==> src/rtl/sipo_deserializer_if.sv <==
// Serial link receive-side bundle: transmitter strobe/data in, reassembled word and status out.
interface sipo_deserializer_if #(
   parameter int WIDTH = 4,
   parameter int CNT_W = 8
);
   logic             sh_ldn;
   logic             si;
   logic [WIDTH-1:0] q;
   logic             valid;
   logic             frame_err;
   logic             busy;
   logic [CNT_W-1:0] word_cnt;

   modport master (
      output sh_ldn, si,
      input  q, valid, frame_err, busy, word_cnt
   );

   modport slave (
      input  sh_ldn, si,
      output q, valid, frame_err, busy, word_cnt
   );
endinterface

==> src/rtl/sipo_deserializer.sv <==
// SIPO receiver: rebuilds WIDTH-bit words framed by the transmitter's load strobe (sh_ldn low).
module sipo_deserializer #(
   parameter int WIDTH     = 4,
   parameter bit MSB_FIRST = 1'b1,
   parameter int CNT_W     = 8
) (
   input  logic clk,
   input  logic rst,
   sipo_deserializer_if.slave bus
);
   localparam int BW = (WIDTH > 2) ? $clog2(WIDTH) : 1;
   localparam logic [BW-1:0]    LAST    = BW'(WIDTH - 1);
   localparam logic [CNT_W-1:0] CNT_MAX = '1;

   typedef enum logic {IDLE, RECV} state_t;

   state_t           state;
   logic [BW-1:0]    bitcnt;
   logic [WIDTH-1:0] sr;
   logic [WIDTH-1:0] sr_nxt;
   logic [WIDTH-1:0] q;
   logic             valid;
   logic             frame_err;
   logic             busy;
   logic [CNT_W-1:0] word_cnt;

   generate
      if (MSB_FIRST) begin : g_msb
         assign sr_nxt = {sr[WIDTH-2:0], bus.si};
      end else begin : g_lsb
         assign sr_nxt = {bus.si, sr[WIDTH-1:1]};
      end
   endgenerate

   always_ff @(posedge clk) begin
      if (rst) begin
         state     <= IDLE;
         bitcnt    <= '0;
         sr        <= '0;
         q         <= '0;
         valid     <= 1'b0;
         frame_err <= 1'b0;
         busy      <= 1'b0;
         word_cnt  <= '0;
      end else begin
         valid     <= 1'b0;
         frame_err <= 1'b0;
         case (state)
            IDLE: begin
               if (!bus.sh_ldn) begin
                  state  <= RECV;
                  busy   <= 1'b1;
                  bitcnt <= '0;
                  sr     <= '0;
               end
            end
            RECV: begin
               if (!bus.sh_ldn) begin
                  // A marker before any bit was taken just re-arms the frame, not an error.
                  frame_err <= (bitcnt != '0);
                  bitcnt    <= '0;
                  sr        <= '0;
               end else if (bitcnt == LAST) begin
                  q      <= sr_nxt;
                  sr     <= sr_nxt;
                  valid  <= 1'b1;
                  state  <= IDLE;
                  busy   <= 1'b0;
                  bitcnt <= '0;
                  if (word_cnt != CNT_MAX) word_cnt <= word_cnt + 1'b1;
               end else begin
                  sr     <= sr_nxt;
                  bitcnt <= bitcnt + 1'b1;
               end
            end
            default: begin
               state <= IDLE;
               busy  <= 1'b0;
            end
         endcase
      end
   end

   assign bus.q         = q;
   assign bus.valid     = valid;
   assign bus.frame_err = frame_err;
   assign bus.busy      = busy;
   assign bus.word_cnt  = word_cnt;

   always_ff @(posedge clk) begin
      if (!rst) assert (!(valid && frame_err));
   end
endmodule
==> src/flat_wrapper.sv <==
// flat-port wrapper written by rule: the top's interface ports become plain ports
module sipo_deserializer_flat 
#(
   parameter int WIDTH     = 4,
   parameter bit MSB_FIRST = 1'b1,
   parameter int CNT_W     = 8
)
  (clk, rst, bus_sh_ldn, bus_si, bus_q, bus_valid, bus_frame_err, bus_busy, bus_word_cnt);
  sipo_deserializer_if #(.WIDTH(WIDTH), .CNT_W(CNT_W)) bus_i ();
  input  logic clk;
  input  logic rst;
  input wire logic [$bits(bus_i.sh_ldn)-1:0] bus_sh_ldn;
  input wire logic [$bits(bus_i.si)-1:0] bus_si;
  output wire logic [$bits(bus_i.q)-1:0] bus_q;
  output wire logic [$bits(bus_i.valid)-1:0] bus_valid;
  output wire logic [$bits(bus_i.frame_err)-1:0] bus_frame_err;
  output wire logic [$bits(bus_i.busy)-1:0] bus_busy;
  output wire logic [$bits(bus_i.word_cnt)-1:0] bus_word_cnt;
  assign bus_i.sh_ldn = bus_sh_ldn;
  assign bus_i.si = bus_si;
  assign bus_q = bus_i.q;
  assign bus_valid = bus_i.valid;
  assign bus_frame_err = bus_i.frame_err;
  assign bus_busy = bus_i.busy;
  assign bus_word_cnt = bus_i.word_cnt;
  sipo_deserializer #(.WIDTH(WIDTH), .MSB_FIRST(MSB_FIRST), .CNT_W(CNT_W)) u_core (.clk(clk), .rst(rst), .bus(bus_i));
endmodule
==> config.mk <==
export PLATFORM = asap7
export DESIGN_NAME = sipo_deserializer_flat
export DESIGN_NICKNAME = d
export VERILOG_FILES = /design/src/rtl/sipo_deserializer_if.sv /design/src/rtl/sipo_deserializer.sv /design/src/flat_wrapper.sv
export SDC_FILE = /design/constraint.sdc
export NUM_CORES = 1
export LEC_CHECK = 0
export BUFFER_PORTS_ARGS = -buffer_cell BUFx2_ASAP7_75t_R
export CAP_MARGIN = 10
export CORE_MARGIN = 2.5
export CORE_UTILIZATION = 50
export CORNER = TC
export DETAILED_ROUTE_END_ITERATION = 7
export PLACE_DENSITY = 0.7
export SYNTH_ARGS = -nofsm -noshare
export SYNTH_HDL_FRONTEND = slang
export SYNTH_SLANG_ARGS = --single-unit
==> constraint.sdc <==
# times in ps, capacitances in fF
create_clock -name clk -period 290 [get_ports clk]
set_input_delay 29 -clock clk [delete_from_list [all_inputs] [get_ports clk]]
set_output_delay 29 -clock clk [all_outputs]
set_load 0.5 [all_outputs]
==> asap7_excerpts/config.mk <==
# Excerpt of asap7/config.mk
# A value set with ?= is a default, which the design's own settings replace.
export DONT_USE_CELLS          = *x1p*_ASAP7* *xp*_ASAP7*
export DONT_USE_CELLS          += SDF* ICG*
export IO_PLACER_H             ?= M4
export IO_PLACER_V             ?= M5
export MIN_ROUTING_LAYER       ?= M2
export MIN_CLK_ROUTING_LAYER   ?= M4
export MAX_ROUTING_LAYER       ?= M7
==> asap7_excerpts/tech.lef <==
# Excerpt of asap7/lef/asap7_tech_1x_201209.lef
LAYER M2
  TYPE ROUTING ;
  DIRECTION HORIZONTAL ;
  WIDTH 0.018 ;
  PITCH 0.045 0.036 ;
END M2
LAYER M3
  TYPE ROUTING ;
  DIRECTION VERTICAL ;
  PITCH 0.036 ;
  WIDTH 0.018 ;
END M3
LAYER M4
  TYPE ROUTING ;
  DIRECTION HORIZONTAL ;
  PITCH 0.048 ;
  WIDTH 0.024 ;
END M4
LAYER M5
  TYPE ROUTING ;
  DIRECTION VERTICAL ;
  PITCH 0.048 ;
  WIDTH 0.024 ;
END M5
LAYER M6
  TYPE ROUTING ;
  DIRECTION HORIZONTAL ;
  PITCH 0.064 ;
  WIDTH 0.032 ;
END M6
LAYER M7
  TYPE ROUTING ;
  DIRECTION VERTICAL ;
  PITCH 0.064 ;
  WIDTH 0.032 ;
  TYPE ROUTING ;
  DIRECTION VERTICAL ;
END M7
# Excerpt of asap7/lef/asap7sc7p5t_28_R_1x_220121a.lef
SITE asap7sc7p5t
  CLASS CORE ;
  SIZE 0.054 BY 0.270 ;
END asap7sc7p5t
==> asap7_excerpts/setRC.tcl <==
# Excerpt of asap7/setRC.tcl
# Resistance in kohm and capacitance in fF, per um of wire. Final timing uses extracted values instead.
set_layer_rc -layer M2 -resistance 4.62311E-02 -capacitance 1.84542E-01
set_layer_rc -layer M3 -resistance 3.63251E-02 -capacitance 1.53955E-01
set_layer_rc -layer M4 -resistance 2.03083E-02 -capacitance 1.89434E-01
set_layer_rc -layer M5 -resistance 1.93005E-02 -capacitance 1.71593E-01
set_layer_rc -layer M6 -resistance 1.18619E-02 -capacitance 1.76146E-01
set_layer_rc -layer M7 -resistance 1.25311E-02 -capacitance 1.47030E-01
set_wire_rc -signal -resistance 3.23151E-02 -capacitance 1.73323E-01
set_wire_rc -clock -resistance 5.13971E-02 -capacitance 1.44549E-01
==> asap7_excerpts/cells.lib <==
/* Parts of the Liberty data used for synthesis and timing (excerpt, values as in the source).
   Cells: for some kinds of gate, the type with the most total area after synthesis (run 1). It also
   covers part of the worst setup path after layout (run 1). Delay tables are given for some arcs of
   that path, cut to the rows and columns near its slews and loads. The other tables are samples,
   cut to their first index points. All files have the units and conditions of the first. Everything
   else is left out. */
/* asap7/lib/NLDM/asap7sc7p5t_AO_RVT_TT_nldm_211120.lib.gz */
library (asap7sc7p5t_AO_RVT_TT_nldm_211120) {
  delay_model : table_lookup;
  capacitive_load_unit (1,ff);
  leakage_power_unit : "1pW";
  time_unit : "1ps";
  voltage_unit : "1V";
  nom_temperature : 25;
  nom_voltage : 0.7;
  operating_conditions (PVT_0P7V_25C) {
    process : 1;
    temperature : 25;
    voltage : 0.7;
  }
  lu_table_template (delay_template_7x7_x1) {
    variable_1 : input_net_transition;
    variable_2 : total_output_net_capacitance;
  }
  cell (AOI21x1_ASAP7_75t_R) {
    area : 0.11664;
    pin (Y) {
      direction : output;
      function : "(!A1 * !B) + (!A2 * !B)";
      timing () {
        related_pin : "A2";
        timing_sense : negative_unate;
        timing_type : combinational;
        cell_rise (delay_template_7x7_x1) {
          index_1 ("10, 20, 40");
          index_2 ("0.36, 0.72");
          values ( \
            "10.205, 11.6247", \
            "12.4691, 14.1163", \
            "15.6743, 17.6764" \
          );
        }
      }
    }
    pin (A1) {
      direction : input;
      capacitance : 1.11252;
      rise_capacitance : 1.09883;
      fall_capacitance : 1.11252;
    }
    pin (A2) {
      direction : input;
      capacitance : 0.963289;
      rise_capacitance : 0.963289;
      fall_capacitance : 0.962465;
    }
    pin (B) {
      direction : input;
      capacitance : 1.13437;
      rise_capacitance : 1.13437;
      fall_capacitance : 1.1324;
    }
  }
}
/* asap7/lib/NLDM/asap7sc7p5t_INVBUF_RVT_TT_nldm_220122.lib.gz */
library (asap7sc7p5t_INVBUF_RVT_TT_nldm_211120) {
  cell (INVx1_ASAP7_75t_R) {
    area : 0.04374;
    leakage_power () {
      value : 51.1588;
    }
    pin (Y) {
      direction : output;
      function : "!A";
    }
    pin (A) {
      direction : input;
      capacitance : 0.619928;
      rise_capacitance : 0.619928;
      fall_capacitance : 0.619647;
    }
  }
}
/* asap7/lib/NLDM/asap7sc7p5t_OA_RVT_TT_nldm_211120.lib.gz */
library (asap7sc7p5t_OA_RVT_TT_nldm_211120) {
  cell (OA211x2_ASAP7_75t_R) {
    area : 0.11664;
    leakage_power () {
      value : 158.446;
    }
    pin (Y) {
      direction : output;
      function : "(A1 * B * C) + (A2 * B * C)";
    }
    pin (A1) {
      direction : input;
      capacitance : 0.488092;
      rise_capacitance : 0.483123;
      fall_capacitance : 0.488092;
    }
    pin (A2) {
      direction : input;
      capacitance : 0.516908;
      rise_capacitance : 0.516651;
      fall_capacitance : 0.516908;
    }
    pin (B) {
      direction : input;
      capacitance : 0.393812;
      rise_capacitance : 0.393812;
      fall_capacitance : 0.387549;
    }
    pin (C) {
      direction : input;
      capacitance : 0.404454;
      rise_capacitance : 0.404454;
      fall_capacitance : 0.395856;
    }
  }
}
/* asap7/lib/NLDM/asap7sc7p5t_SEQ_RVT_TT_nldm_220123.lib */
library (asap7sc7p5t_SEQ_RVT_TT_nldm_220123) {
  lu_table_template (delay_template_7x7) {
    variable_1 : input_net_transition;
    variable_2 : total_output_net_capacitance;
  }
  power_lut_template (passive_power_template_7x1) {
    variable_1 : input_transition_time;
  }
  cell (DFFHQNx1_ASAP7_75t_R) {
    area : 0.2916;
    leakage_power () {
      value : 229.737;
    }
    pin (QN) {
      direction : output;
      function : "IQN";
      timing () {
        related_pin : "CLK";
        timing_sense : non_unate;
        timing_type : rising_edge;
        cell_fall (delay_template_7x7) {
          index_1 ("20, 40");
          index_2 ("1.44, 2.88, 5.76");
          values ( \
            "55.6394, 63.9543, 76.3841", \
            "61.2689, 69.5821, 82.014" \
          );
        }
      }
    }
    pin (CLK) {
      direction : input;
      capacitance : 0.474736;
      rise_capacitance : 0.474467;
      fall_capacitance : 0.474736;
      internal_power () {
        when : "(!D * !QN)";
        fall_power (passive_power_template_7x1) {
          index_1 ("5, 10, 20");
          values ( \
            "0.573837, 0.570405, 0.564506" \
          );
        }
      }
    }
    pin (D) {
      direction : input;
      capacitance : 0.558822;
      rise_capacitance : 0.558822;
      fall_capacitance : 0.555706;
    }
    ff (IQN,IQNN) {
      clocked_on : "CLK";
      next_state : "!D";
    }
  }
}
/* asap7/lib/NLDM/asap7sc7p5t_SIMPLE_RVT_TT_nldm_211120.lib.gz */
library (asap7sc7p5t_SIMPLE_RVT_TT_nldm_211120) {
  lu_table_template (delay_template_7x7_x1) {
    variable_1 : input_net_transition;
    variable_2 : total_output_net_capacitance;
  }
  cell (AND2x2_ASAP7_75t_R) {
    area : 0.08748;
    leakage_power () {
      value : 149.786;
    }
    pin (Y) {
      direction : output;
      function : "(A * B)";
    }
    pin (A) {
      direction : input;
      capacitance : 0.483326;
      rise_capacitance : 0.483326;
      fall_capacitance : 0.470103;
    }
    pin (B) {
      direction : input;
      capacitance : 0.526322;
      rise_capacitance : 0.526025;
      fall_capacitance : 0.526322;
    }
  }
  cell (NAND2x1_ASAP7_75t_R) {
    area : 0.08748;
    leakage_power () {
      value : 91.2355;
    }
    pin (Y) {
      direction : output;
      function : "(!A) + (!B)";
    }
    pin (A) {
      direction : input;
      capacitance : 0.990183;
      rise_capacitance : 0.990183;
      fall_capacitance : 0.953971;
    }
    pin (B) {
      direction : input;
      capacitance : 0.990331;
      rise_capacitance : 0.988843;
      fall_capacitance : 0.990331;
    }
  }
  cell (OR3x1_ASAP7_75t_R) {
    area : 0.08748;
    pin (Y) {
      direction : output;
      function : "(A) + (B) + (C)";
      timing () {
        related_pin : "B";
        timing_sense : positive_unate;
        timing_type : combinational;
        cell_fall (delay_template_7x7_x1) {
          index_1 ("40, 80, 160");
          index_2 ("0.72, 1.44");
          values ( \
            "35.4464, 39.0772", \
            "42.1911, 46.0072", \
            "52.2049, 56.285" \
          );
        }
      }
    }
    pin (A) {
      direction : input;
      capacitance : 0.591509;
      rise_capacitance : 0.591509;
      fall_capacitance : 0.589412;
    }
    pin (B) {
      direction : input;
      capacitance : 0.553062;
      rise_capacitance : 0.541743;
      fall_capacitance : 0.553062;
    }
    pin (C) {
      direction : input;
      capacitance : 0.553348;
      rise_capacitance : 0.540973;
      fall_capacitance : 0.553348;
    }
  }
  cell (OR4x1_ASAP7_75t_R) {
    area : 0.10206;
    pin (Y) {
      direction : output;
      function : "(A) + (B) + (C) + (D)";
      timing () {
        related_pin : "A";
        timing_sense : positive_unate;
        timing_type : combinational;
        cell_fall (delay_template_7x7_x1) {
          index_1 ("20, 40, 80, 160");
          index_2 ("0.72, 1.44, 2.88");
          values ( \
            "34.8746, 38.9533, 45.5377", \
            "40.6072, 44.657, 51.1899", \
            "49.3428, 53.5045, 60.4767", \
            "62.3564, 66.7744, 73.6248" \
          );
        }
      }
      timing () {
        related_pin : "D";
        timing_sense : positive_unate;
        timing_type : combinational;
        cell_fall (delay_template_7x7_x1) {
          index_1 ("20, 40, 80");
          index_2 ("2.88, 5.76, 11.52, 23.04");
          values ( \
            "50.2253, 61.2706, 80.98, 118.685", \
            "53.5922, 64.6341, 84.3385, 122.039", \
            "58.8766, 70.0989, 89.9795, 127.712" \
          );
        }
      }
    }
    pin (A) {
      direction : input;
      capacitance : 0.596175;
      rise_capacitance : 0.596175;
      fall_capacitance : 0.592498;
    }
    pin (B) {
      direction : input;
      capacitance : 0.551855;
      rise_capacitance : 0.541074;
      fall_capacitance : 0.551855;
    }
    pin (C) {
      direction : input;
      capacitance : 0.547777;
      rise_capacitance : 0.537029;
      fall_capacitance : 0.547777;
    }
    pin (D) {
      direction : input;
      capacitance : 0.567232;
      rise_capacitance : 0.554792;
      fall_capacitance : 0.567232;
    }
  }
}
; ---- Yosys cells after proc, flatten, opt, wreduce, memory -nomap -nowiden
; Cells that the tools add are included.
[word_totals]
mem_count = 0
reg_bits = 21
output_inout_bits = 15
input_bits = 4
elab_cells = 39
latchBits = 0
mem_bits_ro = 0
ramBits = 0
[classes]
n_lt_le_gt_ge = 0
bitwise_logic = 2
add_sub_neg = 2
mux = 16
shift = 0
n_eq_ne = 5
reduce_logical = 6
div = 0
multipliers = 0
[ops]
columns = op, count
row1 = adder 8 x 1 -> 8 bit (second input constant), 1
row2 = != test 8 bit (second input constant), 1
row3 = 2-to-1 mux 1 bit, 7
row4 = 2-to-1 mux 2 bit, 3
row5 = 2-to-1 mux 3 bit, 2
row6 = != test 2 bit (second input constant), 3
row7 = case mux 3 bit (2 select lines), 1
row8 = AND reduction 3 bit, 2
row9 = OR reduction 3 bit, 2
row10 = case mux 1 bit (2 select lines), 2
row11 = case mux 2 bit (2 select lines), 1
row12 = AND reduction 4 bit, 1
row13 = adder 2 x 1 -> 2 bit (second input constant), 1
row14 = equality test 2 bit (second input constant), 1
row15 = inverter 1 bit, 2
row16 = nonzero test 2 bit, 1

; ---- Logic depth before layout (Yosys ltp)
; Gate-level depths: netlist (run 1).
[depth]
ltp_word = 4
ltp_mapped = 6
depth_no_buf = 4

; ---- Worst setup path before layout (run 1)
; No wires, ideal clock.
[synth_path]
path_kind = register to register
startpoint = register u_core.word_cnt[0], in the netlist u_core.bus.word_cnt[0]
endpoint = register u_core.word_cnt[7], in the netlist u_core.bus.word_cnt[7]
arrival_time_ps = 215.0
path_stages_with_launch = 6
setup_slack_ps = 54.0
t_required_ps = 269.0
setup_ps = 21.0
path_buffers = 1
cell_sequence = DFFHQNx1 OR4x1 OR4x1 BUFx6f OR3x1 AOI21x1
[synth_between]
elab_chain_len = 2
elab_cells_between_ends = 3
[synth_rtl]
columns = element, line
row1 = "start, declared", sipo_deserializer.sv:25  ; logic [CNT_W-1:0] word_cnt;
row2 = "start signal, assigned", sipo_deserializer.sv:70  ; if (word_cnt != CNT_MAX) word_cnt <= word_cnt + 1'b1;
row3 = "parallel branches: the longest is 2 deep, another holds adder 8 x 1 -> 8 bit", -
; Several ways; the timed one is not identified.
; A chain may end at the register's enable or synchronous reset.

; ---- Worst setup path in the final report (run 1)
; Ends and elaborated chain as after synthesis.

; ---- The excerpt's cells in the synthesized netlist (run 1)
[synth_cells_by_type]
columns = lib_cell, count, total_area_um2
row1 = DFFHQNx1, 21, 6.124
row2 = OA211x2, 9, 1.050
row3 = INVx1, 20, 0.875
row4 = NAND2x1, 8, 0.700
row5 = AND2x2, 6, 0.525
row6 = OR4x1, 5, 0.510
row7 = OR3x1, 3, 0.262
row8 = AOI21x1, 1, 0.117
row9 = types not in the excerpt (15), 31, 3.426
row10 = all cells, 104, 13.589

; ---- Slew, load and delay along the final worst setup path (run 1)
; With extracted wires. A load is pins plus wire; the timer also models wire resistance, so a delay can differ from the table's value at that load.
[layout_path_start]
path_kind = register to register
launch_clk_at_ps = 46.9
[layout_path_arcs]
columns = lib_cell, arc, edges, wire_delay_in_ps, input_slew_ps, load_fF, arc_delay_ps, t_out_ps
row1 = DFFHQNx1, CLK to QN, rise to fall, 0.0, 36.3, 4.04, 73.5, 120.3
row2 = OR4x1, A to Y, fall to fall, 0.1, 43.8, 2.34, 49.5, 170.0
row3 = OR4x1, D to Y, fall to fall, 0.2, 26.2, 6.08, 63.1, 233.3
row4 = OR3x1, B to Y, fall to fall, 0.7, 51.7, 1.00, 38.8, 272.8
row5 = AOI21x1, A2 to Y, fall to rise, 0.1, 14.7, 0.58, 12.2, 285.0
[layout_path_end]
arrival_time_ps = 285.1
t_required_ps = 327.5
setup_slack_ps = 42.4

==> results of run 1 <==
worst max path at each step:
stage                                 startpoint                     end  cells past startpoint
after floorplan           u_core.bus.word_cnt[0]  u_core.bus.word_cnt[7]                      5
after detailed placement  u_core.bus.word_cnt[0]  u_core.bus.word_cnt[7]                      4
final                     u_core.bus.word_cnt[0]  u_core.bus.word_cnt[7]                      4
after CTS                 u_core.bus.word_cnt[0]  u_core.bus.word_cnt[7]                      4
after global placement    u_core.bus.word_cnt[0]  u_core.bus.word_cnt[7]                      4
after global routing      u_core.bus.word_cnt[0]  u_core.bus.word_cnt[7]                      4
flip-flops by register name, indices dropped and copies added, names as in the netlist:
register              flops
u_core.state              1
u_core.bitcnt             2
u_core.bus.valid          1
u_core.bus.busy           1
u_core.bus.word_cnt       8
u_core.bus.q              4
u_core.bus.frame_err      1
u_core.sr                 3
stage by stage:
step	setup slack [ps]	cells
final	42.4	161
after global routing	34.9	161
after CTS	41.7	161
after detailed placement	42.7	155
after global placement	45.6	155
after floorplan	54.0	104
cells in the mapped netlist (2+ instances only):
cell type	instances	area share, %
DFFHQNx1	21	45
BUFx2	2	1.1
AO21x1	3	1.9
OAI21x1	2	1.7
AND3x1	5	3.2
NOR2x1	5	3.2
NAND2x1	8	5.2
AND2x2	6	3.9
INVx1	20	6.4
OR4x1	5	3.8
OA211x2	9	7.7
OR2x2	2	1.3
OR2x4	2	1.7
AOI211x1	3	3.9
OR3x1	3	1.9
cell families after synthesis:
logic type | after synthesis | share of synthesized area (%)
flip-flops | 21 | 45.1
AO/OA/AOI/OAI | 19 | 17.1
AND/OR/NAND/NOR | 38 | 25.6
XOR/XNOR | 2 | 2.36
buffers and inverters | 24 | 9.87
metal layers:
| metal | vias up | wire length, µm | share of wire (%) | track usage [%] |
|---|---|---|---|---|
| M1 | 382 | - | - | - |
| M2 | 444 | 97 | 42 | 6.13 |
| M3 | 44 | 101 | 44 | 5.08 |
| M4 | 10 | 23 | 10 | 1.70 |
| M5 | 0 | 10 | 4.3 | 0.841 |
| M6 | 0 | 0 | 0 | 0 |
| M7 | - | 0 | 0 | 0 |
power groups by stage:
stage               clock [µW]  combinational, µW  sequential (µW)
floorplan                    0               7.20             91.3
global placement             0               8.78             91.5
detailed placement           0               8.77             91.5
CTS                       40.5               9.29             87.6
global route              43.2               9.77             87.6
finish                    39.9               9.20             87.6
placed cells by master (no fill, tap or decap), drive strengths merged:
master,Yosys,layout
AOI211,3,3
OR4,5,5
AND3,6,6
OAI21,2,2
OR2,4,4
NOR2,5,5
AND4,1,1
OR3,3,3
NAND2,8,8
INV,20,20
DFFHQN,21,21
AND2,6,6
AO22,1,1
BUF,4,25
AOI21,1,1
XOR2,1,1
AO21,3,3
XNOR2,1,1
OA211,9,9
area by class of cell:
cell class,count,area [µm²]
clock buffer,4,0.292
multi-input combinational,59,6.12
inverter,20,0.875
fill,140,8.92
sequential,21,6.12
tap,36,1.05
timing repair buffer,21,1.55
worst reg2reg max path, stage by stage (launching register included):
cell      delay, ps
DFFHQNx1         73
OR4x1            50
OR4x1            63
OR3x1            40
AOI21x1          12
repair_timing:
action,4_1_cts,5_1_grt
setup buffers,0,0
hold endpoints to repair,5,0
endpoints found under the setup margin,0,0
hold buffers,2,0
==> flow_summary.json, run 1 <==
{
  "nets": 130,
  "path_max_fanout": 7,
  "die_h_um": 10.2,
  "fmax_ghz": 4.04,
  "core_um2": 24.9,
  "rsz0062_at_grt": "false",
  "initial_core_util_pct": 54.5,
  "r2r_slack_ps": 42,
  "port_buffers": 18,
  "post-route-util_pct": 64.2,
  "synthFlopType": "DFFHQNx1",
  "fin_total_pwr_uw": 137,
  "avgSynthCellArea_um2": 0.131,
  "vias_per_cell": 5.47,
  "postRouteAntennaNets": 0,
  "path_cells": "OR4x1, OR4x1, OR3x1, AOI21x1",
  "p_leak_uw": 0.0144,
  "rows": 18,
  "crit_path_end_kind": "flop",
  "drt_iter0_drc": 50,
  "crit_required_ps": 328,
  "irDropWorstVdd_v": 0.00320,
  "reg2reg_to": "u_core.bus.word_cnt[7]",
  "hpwlAfterDp_um": 183,
  "grt_pass1_vias": 834,
  "critPathTopFamily": "simple AND/OR/NAND/NOR gates",
  "worst-slew-pin-transition_ps": 94.7,
  "clkPwrFrac_pct": 29.2,
  "cts_tree": "done",
  "p_per_area_mw_per_mm2": 8540,
  "hold_slack_ps": 7.90,
  "ys_seq_area_share_pct": 45.1,
  "slew_violations": 0,
  "grt_pass1_wl_um": 376,
  "cap_violations": 0,
  "cts_resized": 0,
  "fin_crit_sh_pct": 85.4,
  "status": "complete, no violations",
  "finalHoldViolCount": 0,
  "hold_depth": 3,
  "tns_ps": 0,
  "critPathSlowestCell": "DFFHQNx1",
  "syn_nets": 108,
  "cp-start-kind": "flop",
  "relSlewSlack_pct": 70.4,
  "netlist_area_um2": 13.6,
  "min_path_type": "in -> reg",
  "combPwrFrac_pct": 6.7,
  "numCtsBuffers": 3,
  "p_sw_uw": 31.4,
  "ys_types": 23,
  "cts.reportedPaths.clkPinSlew_ps": 36,
  "placed_cell_area_um2": 15.6,
  "ios": 19,
  "worst-setup-path-type": "reg -> reg",
  "antenna_cells": 0,
  "grt_usage_pct": 2.81,
  "cp_common_cell": "OR4x1",
  "clkLatencyLatePin_ps": 47,
  "setup_viol": 0,
  "dieArea_um2": 104,
  "drtPass1Iterations": 3,
  "die_x_um": 10.2,
  "ys_warn_count": 1,
  "grt.overflow.total": 0,
  "gp_congestion": 0.477,
  "synth-seq-cells": 21,
  "min_to": "u_core.bus.word_cnt[7]",
  "synth_cells": 104,
  "wirelength_um": 231,
  "grt_max_degree": 15,
  "syn2layout_area_growth_pct": 17.8,
  "max_stage_delay_ps": 73,
  "h-tree-depth": 1,
  "async_flop_share_pct": 0,
  "hold_start": "rst",
  "cts-root-buf": "BUFx2",
  "drive_gt1_share_pct": 37.6,
  "reg2reg_depth": 4,
  "avgRoutedWirePerCell_um": 1.43,
  "p_int_uw": 105,
  "finalInstanceArea_um2": 16.0,
  "cp_num_buf_inv": 0,
  "period_minus_slack_ps": 248,
  "drcViolationCount": 0,
  "ctsLongestPathBuffers": 2,
  "arrival_ps": 285,
  "swShare_pct": 23.0,
  "vias": 880,
  "pwr-share-seq_pct": 64.1,
  "timing.rr.start": "u_core.bus.word_cnt[0]",
  "clkSinkCount": 21,
  "skew_ps": 4.01
}
Note: power is estimated with default switching activity, not from simulation.
==> run 2: changes to the inputs <==
Settings changed: CORE_UTILIZATION 50 to 45, PLACE_DENSITY 0.7 to 0.64.
==> run 2 against run 1 <==
Core utilization down 6.3 points. Cell count is 1.2% higher. Via count increased by 2.7%. Critical path depth unchanged. Sequential power hardly changed. Die area rose by 5.6%. Flip-flop and latch count did not move. Critical path type unchanged. Largest cell class unchanged. Largest power group unchanged.
==> flow_summary.json, run 2 (synthesis gave the netlist of run 1 again) <==
{
  "rows": 19,
  "avgRoutedWirePerCell_um": 1.45,
  "hold_slack_ps": 7.81,
  "cp-start-kind": "flop",
  "drive_gt1_share_pct": 37.6,
  "initial_core_util_pct": 48.6,
  "crit_required_ps": 328,
  "cap_violations": 0,
  "path_cells": "OR4x1, OR4x1, OR3x1, AOI21x1",
  "period_minus_slack_ps": 249,
  "status": "complete, no violations",
  "arrival_ps": 287,
  "reg_top3": "u_core.bus.word_cnt (8), u_core.bus.q (4), u_core.sr (3)",
  "vias": 904,
  "cts_tree": "done",
  "post-route-util_pct": 57.9,
  "cp_num_buf_inv": 0,
  "tns_ps": 0,
  "numCtsBuffers": 3,
  "port_buffers": 18,
  "grt_pass1_wl_um": 384,
  "r2r_slack_ps": 41,
  "drt_iter0_drc": 21,
  "core_um2": 28.0,
  "crit_path_end_kind": "flop",
  "timing.rr.start": "u_core.bus.word_cnt[0]",
  "cp_common_cell": "OR4x1",
  "critPathTopFamily": "simple AND/OR/NAND/NOR gates",
  "p_sw_uw": 32.9,
  "p_per_area_mw_per_mm2": 9210,
  "slew_violations": 0,
  "drcViolationCount": 0,
  "die_x_um": 10.5,
  "grt_usage_pct": 2.69,
  "hpwlAfterDp_um": 185,
  "nets": 130,
  "skew_ps": 4.26,
  "setup_viol": 0,
  "reg2reg_to": "u_core.bus.word_cnt[7]",
  "gp_congestion": 0.470,
  "final_common_cell": "BUFx2",
  "grt_max_degree": 15,
  "antenna_cells": 0,
  "layout_common_cells": "BUFx2, DFFHQNx1, INVx1",
  "grt_pass1_vias": 836,
  "die_h_um": 10.5,
  "vias_per_cell": 5.55,
  "postRouteAntennaNets": 0,
  "syn2layout_area_growth_pct": 19.2,
  "finalHoldViolCount": 0,
  "post-cts-setup-buffers": 0,
  "worst-setup-path-type": "reg -> reg",
  "multi_input_area_um2": 6.12,
  "p_leak_uw": 0.0147,
  "worst-slew-pin-transition_ps": 96.2,
  "clkSinkCount": 21,
  "max_stage_delay_ps": 74,
  "relSlewSlack_pct": 69.9,
  "grt.overflow.total": 0,
  "wirelength_um": 237,
  "ctsLongestPathBuffers": 2,
  "clkLatencyLatePin_ps": 48,
  "finalNonFillerCells": 163,
  "drtPass1Iterations": 4,
  "fmax_ghz": 4.01,
  "p_int_uw": 116,
  "critPathSlowestCell": "DFFHQNx1",
  "dieArea_um2": 110,
  "nFillCells": 164,
  "min_path_type": "in -> reg",
  "irDropWorstVdd_v": 0.00492,
  "fin_ws_ps": 40.6,
  "registers.top_by_ff_count": "u_core.bus.word_cnt",
  "min_to": "u_core.bus.word_cnt[7]",
  "combPwrFrac_pct": 6.2,
  "fin_crit_sh_pct": 86.0,
  "h-tree-depth": 1,
  "largest_register_ffs": 8,
  "clkPwrFrac_pct": 35.1,
  "cts-root-buf": "BUFx2",
  "ios": 19,
  "pre_cts_ws_ps": 41.5,
  "hold_start": "rst",
  "layout.area.seq_um2": 6.12,
  "rsz0062_at_grt": "false",
  "hold_depth": 3,
  "reg2reg_depth": 4,
  "swShare_pct": 22.1,
  "path_max_fanout": 7,
  "dp_cells": 157,
  "cts.reportedPaths.clkPinSlew_ps": 37,
  "pwr-share-seq_pct": 58.7
}
## run 2: changes by cell type in the layout (fill, tap and decap cells not counted)
| cell | delta |
|---|---|
| BUFx2 | -1 |
| BUFx10 | +1 |
## run 2: per-layer routing
layer | up-vias | GRT usage [%] | wire (µm) | share of wire [%]
M1 | 382 | - | - | -
M2 | 471 | 5.88 | 93 | 39
M3 | 40 | 4.59 | 110 | 46
M4 | 11 | 1.71 | 25 | 11
M5 | 0 | 1.07 | 8 | 3.4
M6 | 0 | 0 | 0 | 0
M7 | - | 0 | 0 | 0
## run 2: power by group through the flow
| stage | sequential [µW] | combinational, µW | clock, µW |
|---|---|---|---|
| after floorplan | 91.3 | 7.20 | 0 |
| after global placement | 91.5 | 8.81 | 0 |
| after detailed placement | 91.5 | 8.80 | 0 |
| after CTS | 87.6 | 9.28 | 52.8 |
| after global routing | 87.6 | 9.79 | 55.4 |
| final | 87.6 | 9.22 | 52.4 |
## run 2: how the worst max path moves through the flow
stage	startpoint	to	cells past startpoint
6_report	u_core.bus.word_cnt[0]	u_core.bus.word_cnt[7]	4
5_1_grt	u_core.bus.word_cnt[0]	u_core.bus.word_cnt[7]	4
4_1_cts	u_core.bus.word_cnt[0]	u_core.bus.word_cnt[7]	4
3_5_place_dp	u_core.bus.word_cnt[0]	u_core.bus.word_cnt[7]	4
3_3_place_gp	u_core.bus.word_cnt[0]	u_core.bus.word_cnt[7]	4
2_1_floorplan	u_core.bus.word_cnt[0]	u_core.bus.word_cnt[7]	5
## run 2: metrics by stage
stage / area (µm²) / total power (µW)
detailed placement: 15.6 / 100
global route: 16.2 / 153
global placement: 15.6 / 100
finish: 16.2 / 149
CTS: 16.2 / 150
floorplan: 13.6 / 98.5
## run 2: cell type report
| type | count | share of cell area [%] |
|---|---|---|
| sequential | 21 | 37.8 |
| multi-input combinational | 59 | 37.8 |
| timing repair buffer | 21 | 9.54 |
| tap | 38 | 6.84 |
| inverter | 20 | 5.40 |
| clock buffer | 4 | 2.61 |
## run 2: worst register-to-register path, stage delays in order (launching register included)
cell and delay, ps:
DFFHQNx1 74, OR4x1 50, OR4x1 63, OR3x1 40, AOI21x1 13
## run 2: repair_timing
| item | in CTS | in global routing |
|---|---|---|
| hold endpoints to repair | 5 | 0 |
| hold buffers | 2 | 0 |
| resized for setup | 0 | 0 |
==> run 3: changes to the inputs <==
Settings changed: GPL_TIMING_DRIVEN from default to 0.
==> run 3 against run 2 <==
Via count fell by 2.0%. Global-route usage barely moved. Combinational power rose by 8%. Design area rose by 2.3%. Largest cell class unchanged. Highest routed layer unchanged.
==> flow_summary.json, run 3 (synthesis gave the netlist of run 1 again) <==
{
  "vias": 886,
  "status": "complete, no violations",
  "relSlewSlack_pct": 82.5,
  "gp_congestion": 0.488,
  "cp-start-kind": "flop",
  "worst-slew-pin-transition_ps": 56.0,
  "cts_tree": "done",
  "fin_ws_ps": 45.9,
  "cts.reportedPaths.clkPinSlew_ps": 38,
  "critPathSlowestCell": "DFFHQNx1",
  "grt_pass1_wl_um": 399,
  "path_cells": "OR4x1, OR4x1, BUFx6f, OR3x1, AOI21x1",
  "cap_violations": 0,
  "layout_common_cells": "BUFx2, DFFHQNx1, INVx1",
  "p_per_area_mw_per_mm2": 9010,
  "worst-setup-path-type": "reg -> reg",
  "grt_max_degree": 13,
  "drive_gt1_share_pct": 39.1,
  "postRouteAntennaNets": 0,
  "grt_usage_pct": 2.73,
  "registers.top_by_ff_count": "u_core.bus.word_cnt",
  "tns_ps": 0,
  "ctsLongestPathBuffers": 2,
  "ios": 19,
  "cts_resized": 0,
  "h-tree-depth": 1,
  "clkLatencyLatePin_ps": 48,
  "setup_viol": 0,
  "arrival_ps": 281,
  "rsz0062_at_grt": "false",
  "skew_ps": 5.31,
  "finalHoldViolCount": 0,
  "final_common_cell": "BUFx2",
  "fin_crit_sh_pct": 84.2,
  "slew_violations": 0,
  "crit_required_ps": 327,
  "fmax_ghz": 4.10,
  "p_leak_uw": 0.0155,
  "period_minus_slack_ps": 244,
  "min_path_type": "in -> reg",
  "irDropWorstVdd_v": 0.00422,
  "avgRoutedWirePerCell_um": 1.43,
  "path_max_fanout": 7,
  "crit_path_end_kind": "flop",
  "reg_top3": "u_core.bus.word_cnt (8), u_core.bus.q (4), u_core.sr (3)",
  "grt_pass1_vias": 882,
  "post-cts-setup-buffers": 0,
  "max_stage_delay_ps": 73,
  "syn2layout_area_growth_pct": 22.0,
  "die_x_um": 10.5,
  "core_um2": 28.0,
  "cts-root-buf": "BUFx2",
  "dieArea_um2": 110,
  "wirelength_um": 238,
  "cp_common_cell": "OR4x1",
  "rows": 19,
  "drt_iter0_drc": 29,
  "grt.overflow.total": 0,
  "hold_buffers": 2,
  "die_h_um": 10.5,
  "dp_cells": 160,
  "clkSinkCount": 21,
  "initial_core_util_pct": 48.6,
  "finalNonFillerCells": 166,
  "numCtsBuffers": 3,
  "hpwlAfterDp_um": 189,
  "pre_cts_ws_ps": 47.0,
  "port_buffers": 18,
  "drtPass1Iterations": 3,
  "vias_per_cell": 5.34,
  "nets": 133,
  "antenna_cells": 0,
  "drcViolationCount": 0,
  "largest_register_ffs": 8
}
==> run 3: cell count changes in the layout (fill, tap and decap cells not counted), sizes merged <==
cell,before,now
BUF,25,28
==> run 3: final cells by class <==
| cell class | instances | area (µm²) |
|---|---|---|
| well taps | 38 | 1.11 |
| inverters | 20 | 0.875 |
| fillers | 181 | 11.4 |
| plain buffers | 4 | 0.467 |
| repair buffers | 20 | 1.46 |
| clock buffers | 4 | 0.423 |
| flip-flops and latches | 21 | 6.12 |
| multi-input cells | 59 | 6.12 |
==> run 3: where the power goes <==
part | internal (µW) | switching (µW) | total (µW)
clock | 25.1 | 26.7 | 51.8
combinational | 5.24 | 4.80 | 10.0
sequential | 86.5 | 0.992 | 87.5
==> run 3: worst paths after layout <==
path / start / endpoint / slack (ps) / cells past startpoint
setup / recovery: u_core.bus.word_cnt[0] / u_core.bus.word_cnt[7] / 46 / 5
hold / removal: bus_si / u_core.sr[0] / 8 / 2
setup reg to reg: u_core.bus.word_cnt[0] / u_core.bus.word_cnt[7] / 46 / 5
hold reg to reg: u_core.bus.word_cnt[7] / u_core.bus.word_cnt[7] / 61 / 1
==> run 3: critical path, delay by kind of cell (launching register included) <==
family | cells | cell delay, ps
buffers and inverters | 1 | 23
AOI/OAI and AO/OA | 1 | 12
and+or+nand+nor | 3 | 125
DFF | 1 | 73
==> run 3: per-stage QoR <==
step | power (µW) | hold slack (ps) | utilization, % | area [µm²]
floorplan | 98.5 | 23.7 | - | 13.6
global placement | 101 | 49.9 | 57.2 | 16.0
detailed placement | 101 | 50.9 | 57.2 | 16.0
CTS | 150 | 7.60 | 59.2 | 16.6
global route | 153 | 5.41 | 59.2 | 16.6
finish | 149 | 8.34 | 59.2 | 16.6
==> run 3: layer usage <==
metal  global-route usage, %  wire length (µm)  vias up
M7                         0                 0        -
M6                         0                 0        0
M5                     0.918                 8        0
M4                      1.93                25       11
M3                      5.00               107       29
M2                      5.57                96      458
M1                         -                 -      388
